File: src/rtl/csp_channel_pkg.sv
// Shared types and helpers for the single-token CSP channel.
package csp_channel_pkg;

  typedef enum logic [1:0] {
    S_IDLE,
    S_ACK,
    S_HOLD
  } sender_state_t;

  typedef enum logic [1:0] {
    R_IDLE,
    R_WAIT,
    R_REQ,
    R_RTZ
  } receiver_state_t;

  // Width of the latency counters: enough to hold max(fl, bl), never less than one bit.
  function automatic int cnt_width(input int fl, input int bl);
    int m;
    m = (fl > bl) ? fl : bl;
    return (m < 1) ? 1 : $clog2(m + 1);
  endfunction

endpackage

File: src/rtl/csp_latency_counter.sv
// Loadable down-counter; done flags the final count so an FSM can leave on that edge.
module csp_latency_counter
#(
  parameter int MAX_COUNT = 2,
  parameter int CNT_W     = 2
)(
  input  logic clk,
  input  logic rst_n,
  input  logic load,
  output logic done
);

  logic [CNT_W-1:0] cnt;

  always_ff @(posedge clk or negedge rst_n) begin
    if (!rst_n) begin
      cnt <= '0;
    end else if (load) begin
      cnt <= CNT_W'(MAX_COUNT);
    end else if (cnt != '0) begin
      cnt <= cnt - CNT_W'(1);
    end
  end

  assign done = (cnt == CNT_W'(1));

endmodule

File: src/rtl/csp_channel.sv
// Single-token four-phase channel with programmable forward (FL) and backward (BL) latency.
// Optional probe outputs (probe, peek_data) are enabled by defining CSP_CHANNEL_PROBE_EN.
module csp_channel
  import csp_channel_pkg::*;
#(
  parameter int WIDTH = 8,
  parameter int FL    = 2,
  parameter int BL    = 2
)(
  input  logic             clk,
  input  logic             rst_n,
  input  logic             s_req,
  input  logic [WIDTH-1:0] s_data,
  output logic             s_ack,
  output logic             r_req,
  output logic [WIDTH-1:0] r_data,
  input  logic             r_ack
`ifdef CSP_CHANNEL_PROBE_EN
  ,
  output logic             probe,
  output logic [WIDTH-1:0] peek_data
`endif
);

  localparam int CNT_W = cnt_width(FL, BL);

  sender_state_t   s_state;
  receiver_state_t r_state;
  logic             full;
  logic [WIDTH-1:0] data_buf;
  logic             capture;
  logic             release_tok;
  logic             fl_load;
  logic             bl_load;
  logic             fl_done;
  logic             bl_done;

  // Sender sees only the registered full, so a freed slot is reusable one edge later.
  assign capture     = (s_state == S_IDLE) && s_req && !full;
  assign release_tok = (r_state == R_REQ) && r_ack;
  assign bl_load     = (s_state == S_ACK) && !s_req;
  assign fl_load     = (r_state == R_IDLE) && full;

  csp_latency_counter #(.MAX_COUNT(FL), .CNT_W(CNT_W)) u_fl_cnt (
    .clk   (clk),
    .rst_n (rst_n),
    .load  (fl_load),
    .done  (fl_done)
  );

  csp_latency_counter #(.MAX_COUNT(BL), .CNT_W(CNT_W)) u_bl_cnt (
    .clk   (clk),
    .rst_n (rst_n),
    .load  (bl_load),
    .done  (bl_done)
  );

  always_ff @(posedge clk or negedge rst_n) begin
    if (!rst_n) begin
      full     <= 1'b0;
      data_buf <= '0;
    end else if (capture) begin
      full     <= 1'b1;
      data_buf <= s_data;
    end else if (release_tok) begin
      full     <= 1'b0;
    end
  end

  assign r_data = data_buf;

  always_ff @(posedge clk or negedge rst_n) begin
    if (!rst_n) begin
      s_state <= S_IDLE;
      s_ack   <= 1'b0;
    end else begin
      case (s_state)
        S_IDLE: begin
          if (capture) begin
            s_ack   <= 1'b1;
            s_state <= S_ACK;
          end
        end
        S_ACK: begin
          if (!s_req) begin
            s_ack   <= 1'b0;
            s_state <= (BL == 0) ? S_IDLE : S_HOLD;
          end
        end
        S_HOLD: begin
          if (bl_done) s_state <= S_IDLE;
        end
        default: s_state <= S_IDLE;
      endcase
    end
  end

  // r_ack is deliberately ignored outside R_REQ/R_RTZ.
  always_ff @(posedge clk or negedge rst_n) begin
    if (!rst_n) begin
      r_state <= R_IDLE;
      r_req   <= 1'b0;
    end else begin
      case (r_state)
        R_IDLE: begin
          if (full) begin
            if (FL == 0) begin
              r_req   <= 1'b1;
              r_state <= R_REQ;
            end else begin
              r_state <= R_WAIT;
            end
          end
        end
        R_WAIT: begin
          if (fl_done) begin
            r_req   <= 1'b1;
            r_state <= R_REQ;
          end
        end
        R_REQ: begin
          if (r_ack) begin
            r_req   <= 1'b0;
            r_state <= R_RTZ;
          end
        end
        R_RTZ: begin
          if (!r_ack) r_state <= R_IDLE;
        end
        default: r_state <= R_IDLE;
      endcase
    end
  end

`ifdef CSP_CHANNEL_PROBE_EN
  assign probe     = full;
  assign peek_data = data_buf;
`endif

endmodule

File: config.mk
export PLATFORM = ihp-sg13g2
export DESIGN_NAME = csp_channel
export DESIGN_NICKNAME = d
export VERILOG_FILES = /design/src/rtl/csp_channel_pkg.sv /design/src/rtl/csp_latency_counter.sv /design/src/rtl/csp_channel.sv
export SDC_FILE = /design/constraint.sdc
export NUM_CORES = 1
export LEC_CHECK = 0
export BUFFER_PORTS_ARGS = -buffer_cell sg13g2_buf_1
export CAP_MARGIN = 5
export CORE_AREA = 24 24 87 90
export CTS_CLUSTER_DIAMETER = 40
export DETAILED_ROUTE_END_ITERATION = 10
export DIE_AREA = 0 0 111 114
export GPL_TIMING_DRIVEN = 0
export PLACE_DENSITY = 0.62
export SYNTH_ARGS = -nofsm -noshare
export SYNTH_HDL_FRONTEND = slang
export SYNTH_SLANG_ARGS = --single-unit
File: constraint.sdc
create_clock -name clk -period 1.11 [get_ports clk]
set_clock_uncertainty 0.2 [all_clocks]
set_input_delay 0.1665 -clock clk [delete_from_list [all_inputs] [get_ports clk]]
set_output_delay 0.1665 -clock clk [all_outputs]
set_load 0.005 [all_outputs]
Word level (Yosys, flattened, before mapping)
Index checks and enable logic that the tools add are counted.
- register bits: 19
- latch bits: 0
- RAM bits: 0
- ROM bits: 0
- bits of input ports: 12
- memories: 0
- $add $sub $neg: 2
- $mul: 0
- divide/modulo/power cells: 0
- magnitude comparators: 0
- eq/ne operators: 14
- shift operators: 0
- multiplexer cells: 21
- bitwise gates (word level): 0
- reductions and logical operators: 20
- operators with widths (cell ; count):
    2-to-1 mux 2 bit ; 11
    inequality test 2 bit, second input constant ; 7
    nonzero test 2 bit ; 7
    AND reduction 3 bit ; 3
    == test 2 x 1 -> 1 bit, second input constant ; 4
    one-hot mux 2 bit (4 select lines) ; 1
    == test 2 bit, second input constant ; 3
    2-to-1 mux 1 bit ; 6
    one-hot mux 2 bit (3 select lines) ; 1
    logical AND 1 bit ; 5
    zero test 2 bit ; 2
    one-hot mux 1 bit (2 select lines) ; 2
    AND reduction 4 bit ; 1
    subtractor 2 x 1 -> 2 bit, second input constant ; 2
    zero test 1 bit ; 2

Logic depth before layout (Yosys ltp)
Gate-level depths: netlist (run 1).
- depth in word-level cells: 5
- depth in mapped cells: 4
- mapped depth without buffers: 3

Modules after synthesis
A second synthesis (run 1) with hierarchy kept.
- cell total of the unflattened synthesis: 59
- area total of the unflattened synthesis: 1371.7 um2
- modules (own cells, without submodules) (module ; times used ; cells an instance ; area each (um2) ; seq. area each (um2)):
    csp_channel ; 1 ; 47 ; 1085.0 ; 734.8
    csp_latency_counter ; 2 ; 6 ; 143.3 ; 98.0

Worst setup path after synthesis (run 1)
Ideal clock, no wire load.
- path kind: register -> register
- start point: register s_state[1]
- end point: register data_buf[0], in the netlist r_data[0]
- arrival time: 0.593 ns
- slack: 0.195 ns
- cell stages (with the launch flop): 5
- path buffers: 1
- period minus slack after synthesis: 0.915 ns
- cells stage by stage: dfrbpq_1 > nand2b_1 > nand3b_1 > buf_4 > mux2_1
- cells in the longest elaborated chain, start to end: 3
- RTL lines (element ; RTL line ; text):
    from (decl) ; csp_channel.sv:27 ; sender_state_t s_state;
    from (signal assigned) ; csp_channel.sv:87 ; s_state <= (BL == 0) ? S_IDLE : S_HOLD;
    zero test 2 bit ; csp_channel.sv:39 ; assign capture = (s_state == S_IDLE) && s_req && !full;
    logical AND 1 bit (2 in a row) ; csp_channel.sv:39 ;
    to (signal assigned) ; csp_channel.sv:64 ; data_buf <= s_data;
    to (decl) ; csp_channel.sv:30 ; logic [WIDTH-1:0] data_buf;
Every way passes these cells.
A chain may end at the register's enable or synchronous reset.

Final worst setup path (run 1)
- start point: register s_state[1]
- end point: register s_state[0]
- cells in the longest elaborated chain, start to end: 5
- elaborated cells between the ends (all ways): 10
- RTL lines (element ; RTL line):
    zero test 2 bit ; csp_channel.sv:39, csp_channel.sv:77
    logical AND 1 bit (2 in a row) ; csp_channel.sv:39
    inequality test 2 bit (no line) ; n/a
    AND reduction 3 bit (no line) ; n/a
Parallel ways exist; a longest one is shown, timed or not.

==> results.toml, run 1 <==
[sta]
drv_fanout = 0
hold_viol = 0
slew-limit-headroom = 0.909
worstMarginPinSlew_ps = 228
rsz0062_at_grt = "false"
drv_slew = 0
fin_crit_ps = 1080
tns_ps = 0
setup_viol = 0
fmax_mhz = 927
min_period_over_period = 0.972

[yosys]
ys_warn_count = 1
yosysUniqueCellTypes = 15
synth-seq-area-share = 0.680
synth.net_count = 72
syn_area_um2 = 1370
ys_seq_elements = 19
synth.avg_cell_area_um2 = 22.8
syn_inst = 60

[placed_design]
io_buffers = 21
hpwlAfterDp_um = 1920
routabilityCongestion = 0.499

[critical_path]
r2r-end = "s_state[0]$_DFFE_PN0P_"
start_kind = "register"
critPathArrivalTime_ps = 940
crit_start = "s_state[1]$_DFFE_PN0P_"
rr_startpoint = "s_state[1]$_DFFE_PN0P_"
critPathKind = "reg2reg"
path_max_fanout = 3
r2r_cells = 3
required_ps = 970
crit_path_end_kind = "register"
r2r_setup_slack_ps = 30

[layout]
insertedDiodeCount = 0
nets = 116
final_cell_mix = "26 x buf_1, 17 x dfrbpq_1, 10 x dlygate4sd3_1"
drive_gt1_frac = 0.0971
syn_to_final_growth_pct = 31.8
final_common_cell = "buf_1"

[power]
p_sw_frac = 0.182
p_int_w = 0.00149
ir_drop_v = 0.00461
seqPwrFrac = 0.687
p_clk_frac = 0.124
power_density_nw_per_um2 = 1010
switching_power_w = 0.000330
p_comb_frac = 0.188
leakage_nw = 136
power_w = 0.00182

[grt]
grt_max_degree = 9
grt_usage = 0.0316
antenna_found_initial = 0
overflow = 0
grt_pass1_wl_um = 4100
first_global_vias = 633

[run_status]
status = "completed"

[routing]
vias = 531
drt_iter0_markers = 25
drc_errors = 0
wl_um = 2560
postRouteAntennaNets = 0
dr.pass1.iters = 4
vias_per_cell = 5.16
routedWlPerCell_um = 24.8

[floorplan]
die_h_um = 114
ios = 22
dieArea_um2 = 12700
taps = 0
rows = 16
core_area_um2 = 3800
die_w_um = 111
start_util = 0.360

[hold_path]
min_to = "s_state[1]$_DFFE_PN0P_"
hold_start = "s_req"
hold_path_class = "in2reg"
whs_path_depth = 4

[clocking]
cts_tree = "done"
cts_htree_levels = 2
cts_sinks = 19
clk_pin_slew_ps = 50
cts_buffer_depth = 2
cts_root_buffer = "buf_2"
cts_buffers = 5
clkLatencyLatePin_ps = 190

[job]
cap_violations = 0
-- flip-flops by register name, indices dropped and copies added (netlist names) --
register,count
full,1
r_req,1
r_data,8
u_bl_cnt.cnt,2
r_state,2
s_ack,1
u_fl_cnt.cnt,2
s_state,2
-- final cells by class --
class	count	area (um2)
clock inverters	1	5.44
plain buffers	1	14.5
multi-input cells	35	401
flip-flops and latches	19	934
inverters	5	27.2
fillers	224	2000
clock buffers	5	45.4
repair buffers	37	376
-- power by group through the flow --
stage | logic (W) | registers, W | clock network [W]
floorplan | 0.000152 | 0.00125 | 0
global placement | 0.000290 | 0.00126 | 0
detailed placement | 0.000304 | 0.00126 | 0
CTS | 0.000335 | 0.00125 | 0.000235
global route | 0.000393 | 0.00126 | 0.000259
finish | 0.000342 | 0.00125 | 0.000226
-- timing repair --
item,CTS,global route
setup endpoints to repair,6,7
setup buffers,0,2
resized for setup,2,4
hold endpoints to repair,10,0
hold buffers,10,0
cloned,0,0
-- kinds of logic after synthesis --
logic type | share of synthesized area
DFF | 0.680
and+or+nand+nor | 0.113
AOI/OAI and AO/OA | 0.0703
muxes | 0.106
buffers and inverters | 0.0305
-- synth_stat cells, drive strengths merged --
library cell / count / area, um2
dfrbpq: 19 / 931
mux2: 8 / 145
inv: 5 / 27.2
o21ai: 5 / 45.4
nand2: 4 / 29.0
nand2b: 4 / 36.3
a21oi: 3 / 27.2
nand3b: 3 / 38.1
nor2: 2 / 14.5
nor3: 2 / 18.1
a21o: 1 / 12.7
a22oi: 1 / 10.8
and2: 1 / 9.07
buf: 1 / 14.5
nor2b: 1 / 9.07
-- per-stage QoR --
stage,std cells,instance area [um2],setup WS [ps],util,hold WS [ps]
after global placement,81,1520,57.8,0.400,61.4
after CTS,101,1770,30.8,0.466,40.0
after global routing,103,1800,1.33,0.474,66.1
final,103,1800,31.6,0.474,58.0
after detailed placement,85,1550,-99.6,0.407,63.9
after floorplan,60,1370,195,-,48.2
-- worst max-delay path by stage --
stage,end,slack (ps),cells past startpoint
floorplan,r_data[0]$_DFFE_PN0P_,190,4
global placement,r_data[6]$_DFFE_PN0P_,60,1
CTS,r_data[1]$_DFFE_PN0P_,30,5
detailed placement,r_data[7]$_DFFE_PN0P_,-100,6
global route,r_data[4]$_DFFE_PN0P_,1,5
finish,s_state[0]$_DFFE_PN0P_,30,3
-- metal layers --
metal | GRT usage | wire length (um)
Metal3 | 0.0432 | 922
Metal5 | 0 | 0
Metal2 | 0.0895 | 1620
Metal4 | 0 | 12
-- worst max-delay path: stages, from the launching register on --
cell and delay (ps):
dfrbpq_2 200, nand2b_2 110, dlygate4sd3_1 400, a21oi_1 60
No activity file was read; power rests on OpenSTA's default activity.
==> inputs of run 2 (changes only) <==
Settings changed: MAX_ROUTING_LAYER set to Metal4.
==> results.toml, run 2 (synthesis results as in run 1) <==
[critical_path]
start_kind = "register"
required_ps = 970
crit_path_end_kind = "register"
path_max_fanout = 3
critPathKind = "reg2reg"
critPathArrivalTime_ps = 940

[sta]
min_period_over_period = 0.967
tns_ps = 0
rsz0062_at_grt = "false"
slew-limit-headroom = 0.909
fmax_mhz = 931
drv_fanout = 0
fin_crit_ps = 1070
setup_viol = 0
drv_slew = 0
worstMarginPinSlew_ps = 228
whs_ps = 58.9
hold_viol = 0

[layout]
finalNonFillerCells = 103
largest_register_ffs = 8
nets = 116
final_common_cell = "buf_1"
insertedDiodeCount = 0
drive_gt1_frac = 0.0971
final_cell_mix = "26 x buf_1, 17 x dfrbpq_1, 10 x dlygate4sd3_1"
utilization = 0.474
syn_to_final_growth_pct = 31.8

[floorplan]
rows = 16
die_h_um = 114
start_util = 0.360
taps = 0
dieArea_um2 = 12700
die_w_um = 111
ios = 22
core_area_um2 = 3800

[power]
p_clk_frac = 0.125
p_int_w = 0.00149
leakage_nw = 136
power_w = 0.00181
ir_drop_v = 0.00460
seqPwrFrac = 0.688
p_sw_frac = 0.181
p_comb_frac = 0.188
power_density_nw_per_um2 = 1010
switching_power_w = 0.000329

[routing]
routedWlPerCell_um = 24.8
dr.pass1.iters = 4
drt_iter0_markers = 38
vias_per_cell = 5.13
wl_um = 2550
drc_errors = 0
postRouteAntennaNets = 0
vias = 528

[grt]
antenna_found_initial = 0
first_global_vias = 633
overflow = 0
grt_max_degree = 9
grt_pass1_wl_um = 4120
grt_usage = 0.0442

[placed_design]
hpwlAfterDp_um = 1920
routabilityCongestion = 0.615
dp.cells = 85
io_buffers = 21

[run_status]
status = "completed"

[clocking]
cts_buffers = 5
cts_buffer_depth = 2
cts_tree = "done"
clk_pin_slew_ps = 50
clkLatencyLatePin_ps = 180
cts_htree_levels = 2
cts_sinks = 19
cts_root_buffer = "buf_2"

[hold_path]
hold_path_class = "in2reg"

[job]
cap_violations = 0
==> run 2: final timing paths <==
path                                        startpoint                          end  slack, ps  cells past startpoint
max in group asynchronous                        rst_n        r_data[6]$_DFFE_PN0P_        300                      3
max                             s_state[1]$_DFFE_PN0P_       s_state[0]$_DFFE_PN0P_         40                      3
min                                              s_req       s_state[1]$_DFFE_PN0P_         60                      4
min in group asynchronous                        rst_n            s_ack$_DFFE_PN0P_        120                      2
max reg2reg                     s_state[1]$_DFFE_PN0P_       s_state[0]$_DFFE_PN0P_         40                      3
min reg2reg                u_fl_cnt.cnt[0]$_DFFE_PN0P_  u_fl_cnt.cnt[0]$_DFFE_PN0P_         80                      1
==> run 2: power groups by stage <==
stage / registers, W / clock network, W / logic [W]
2_1_floorplan: 0.00125 / 0 / 0.000152
3_3_place_gp: 0.00126 / 0 / 0.000290
3_5_place_dp: 0.00126 / 0 / 0.000304
4_1_cts: 0.00125 / 0.000235 / 0.000335
5_1_grt: 0.00126 / 0.000259 / 0.000393
6_report: 0.00125 / 0.000226 / 0.000341
==> run 2: stage by stage <==
step / worst slack, ps / instance area, um2
after floorplan: 195 / 1370
after global placement: 57.8 / 1520
after detailed placement: -99.6 / 1550
after CTS: 30.8 / 1770
after global routing: 1.33 / 1800
final: 36.2 / 1800
==> run 2: layer usage <==
metal	track usage	routed length (um)	vias to the layer above
Metal1	-	-	302
Metal2	0.0899	1610	222
Metal3	0.0432	931	4
Metal4	0	8	0
Metal5	-	0	-
==> run 2: what timing repair did <==
action / CTS / global route
setup buffers: 0 / 2
hold buffers: 10 / 0
resized for setup: 2 / 4
hold endpoints to repair: 10 / 0
endpoints found under the setup margin: 6 / 7
==> run 2: worst max-delay path, stage by stage, from the launching register on <==
cell and delay, ps:
dfrbpq_2 200, nand2b_2 110, dlygate4sd3_1 390, a21oi_1 60
==> run 2: final cells by class <==
type | instances | area, um2
sequential | 19 | 934
inverter | 5 | 27.2
timing repair buffer | 37 | 376
clock buffer | 5 | 45.4
multi-input combinational | 35 | 401
fill | 224 | 2000
clock inverter | 1 | 5.44
buffer | 1 | 14.5
==> inputs of run 3 (changes only) <==
Settings changed: CTS_BUF_LIST set to sg13g2_buf_16, GPL_ROUTABILITY_DRIVEN set to 1.
==> results.toml, run 3 (synthesis results as in run 1) <==
[floorplan]
ios = 22
taps = 0
die_h_um = 114
die_w_um = 111
dieArea_um2 = 12700
core_area_um2 = 3800
rows = 16
start_util = 0.360

[hold_path]
hold_path_class = "in2reg"
whs_path_depth = 2

[power]
leakage_nw = 136
p_clk_frac = 0.358
power_density_nw_per_um2 = 1330
p_comb_frac = 0.126
p_int_w = 0.00203
power_w = 0.00243
p_sw_frac = 0.166
switching_power_w = 0.000403
seqPwrFrac = 0.516
ir_drop_v = 0.0158

[grt]
first_global_vias = 602
grt_pass1_wl_um = 3760
antenna_found_initial = 0
grt_usage = 0.0401
grt_max_degree = 9
overflow = 0

[clocking]
cts_buffer_depth = 2
cts_buffers = 5
cts_sinks = 19
clkLatencyLatePin_ps = 130
cts_htree_levels = 2
clk_pin_slew_ps = 20
cts_tree = "done"
cts_root_buffer = "buf_16"

[routing]
wl_metal4_um = 0
vias_per_cell = 5.24
routedWlPerCell_um = 25.3
top_layer_used = "Metal3"
dr.pass1.iters = 2
metal2Wirelength_um = 1480
wl_metal3_um = 900
drc_errors = 0
drt_iter0_markers = 42
postRouteAntennaNets = 0
wl_um = 2380
vias = 493

[sta]
min_period_over_period = 0.933
worstMarginPinSlew_ps = 227
fmax_mhz = 966
setup_viol = 0
drv_slew = 0
whs_ps = 23.6
drv_fanout = 0
hold_viol = 0
fin_crit_ps = 1040
rsz0062_at_grt = "false"
slew-limit-headroom = 0.909

[layout]
drive_gt1_frac = 0.0851
final_common_cell = "buf_1"
insertedDiodeCount = 0
largest_register_ffs = 8
final_cell_mix = "27 x buf_1, 18 x dfrbpq_1, 8 x mux2_1"
syn_to_final_growth_pct = 33.2
utilization = 0.479
nets = 107

[placed_design]
hpwlAfterDp_um = 1920
io_buffers = 21
routabilityCongestion = 0.615

[run_status]
status = "completed"

[critical_path]
start_kind = "register"
crit_path_end_kind = "register"
critPathKind = "reg2reg"
required_ps = 920
path_max_fanout = 8
critPathArrivalTime_ps = 850
r2r_cells = 5
r2r_setup_slack_ps = 70

[job]
cap_violations = 0
## run 3: critical path, stage by stage (launching register included)
cell,delay (ps)
dfrbpq_1,180
nand2b_1,110
nand3b_1,120
buf_4,100
buf_8,80
mux2_1,130
## run 3: cell type report
class / instances / area (um2)
Sequential cell: 19 / 933
Fill cell: 221 / 1980
Buffer: 1 / 14.5
Clock inverter: 1 / 5.44
Multi-Input combinational cell: 35 / 396
Clock buffer: 5 / 227
Inverter: 5 / 27.2
Timing Repair Buffer: 28 / 220
## run 3: worst paths after layout
path | start | end
min in group asynchronous | rst_n | s_ack$_DFFE_PN0P_
max in group asynchronous | rst_n | r_data[6]$_DFFE_PN0P_
worst max register to register | s_state[1]$_DFFE_PN0P_ | r_data[5]$_DFFE_PN0P_
worst min register to register | u_fl_cnt.cnt[0]$_DFFE_PN0P_ | u_fl_cnt.cnt[0]$_DFFE_PN0P_
worst max-delay path | s_state[1]$_DFFE_PN0P_ | r_data[5]$_DFFE_PN0P_
worst min-delay path | s_data[2] | r_data[2]$_DFFE_PN0P_
## run 3: power groups by stage
stage	logic, W	clock network, W	registers (W)
final	0.000305	0.000870	0.00125
after global routing	0.000355	0.000901	0.00127
after CTS	0.000305	0.000881	0.00125
after detailed placement	0.000304	0	0.00126
after global placement	0.000290	0	0.00126
after floorplan	0.000152	0	0.00125
## run 3: metal layers
layer	vias up	GRT usage
Metal3	0	0.0395
Metal1	286	-
Metal2	207	0.0810
Metal4	0	0
Metal5	-	-
## run 3: timing repair
action	4_1_cts	5_1_grt
hold buffers	0	0
cloned	0	0
setup buffers	0	3
setup endpoints to repair	6	6
gates resized for setup	2	2
## run 3: stage by stage
stage	TNS (ps)	setup slack (ps)	cells	cell area, um2
final	0	74.4	94	1820
after global routing	0	12.1	94	1820
after CTS	0	35.3	91	1790
after detailed placement	-578	-99.6	85	1550
after global placement	0	57.8	81	1520
after floorplan	0	195	60	1370
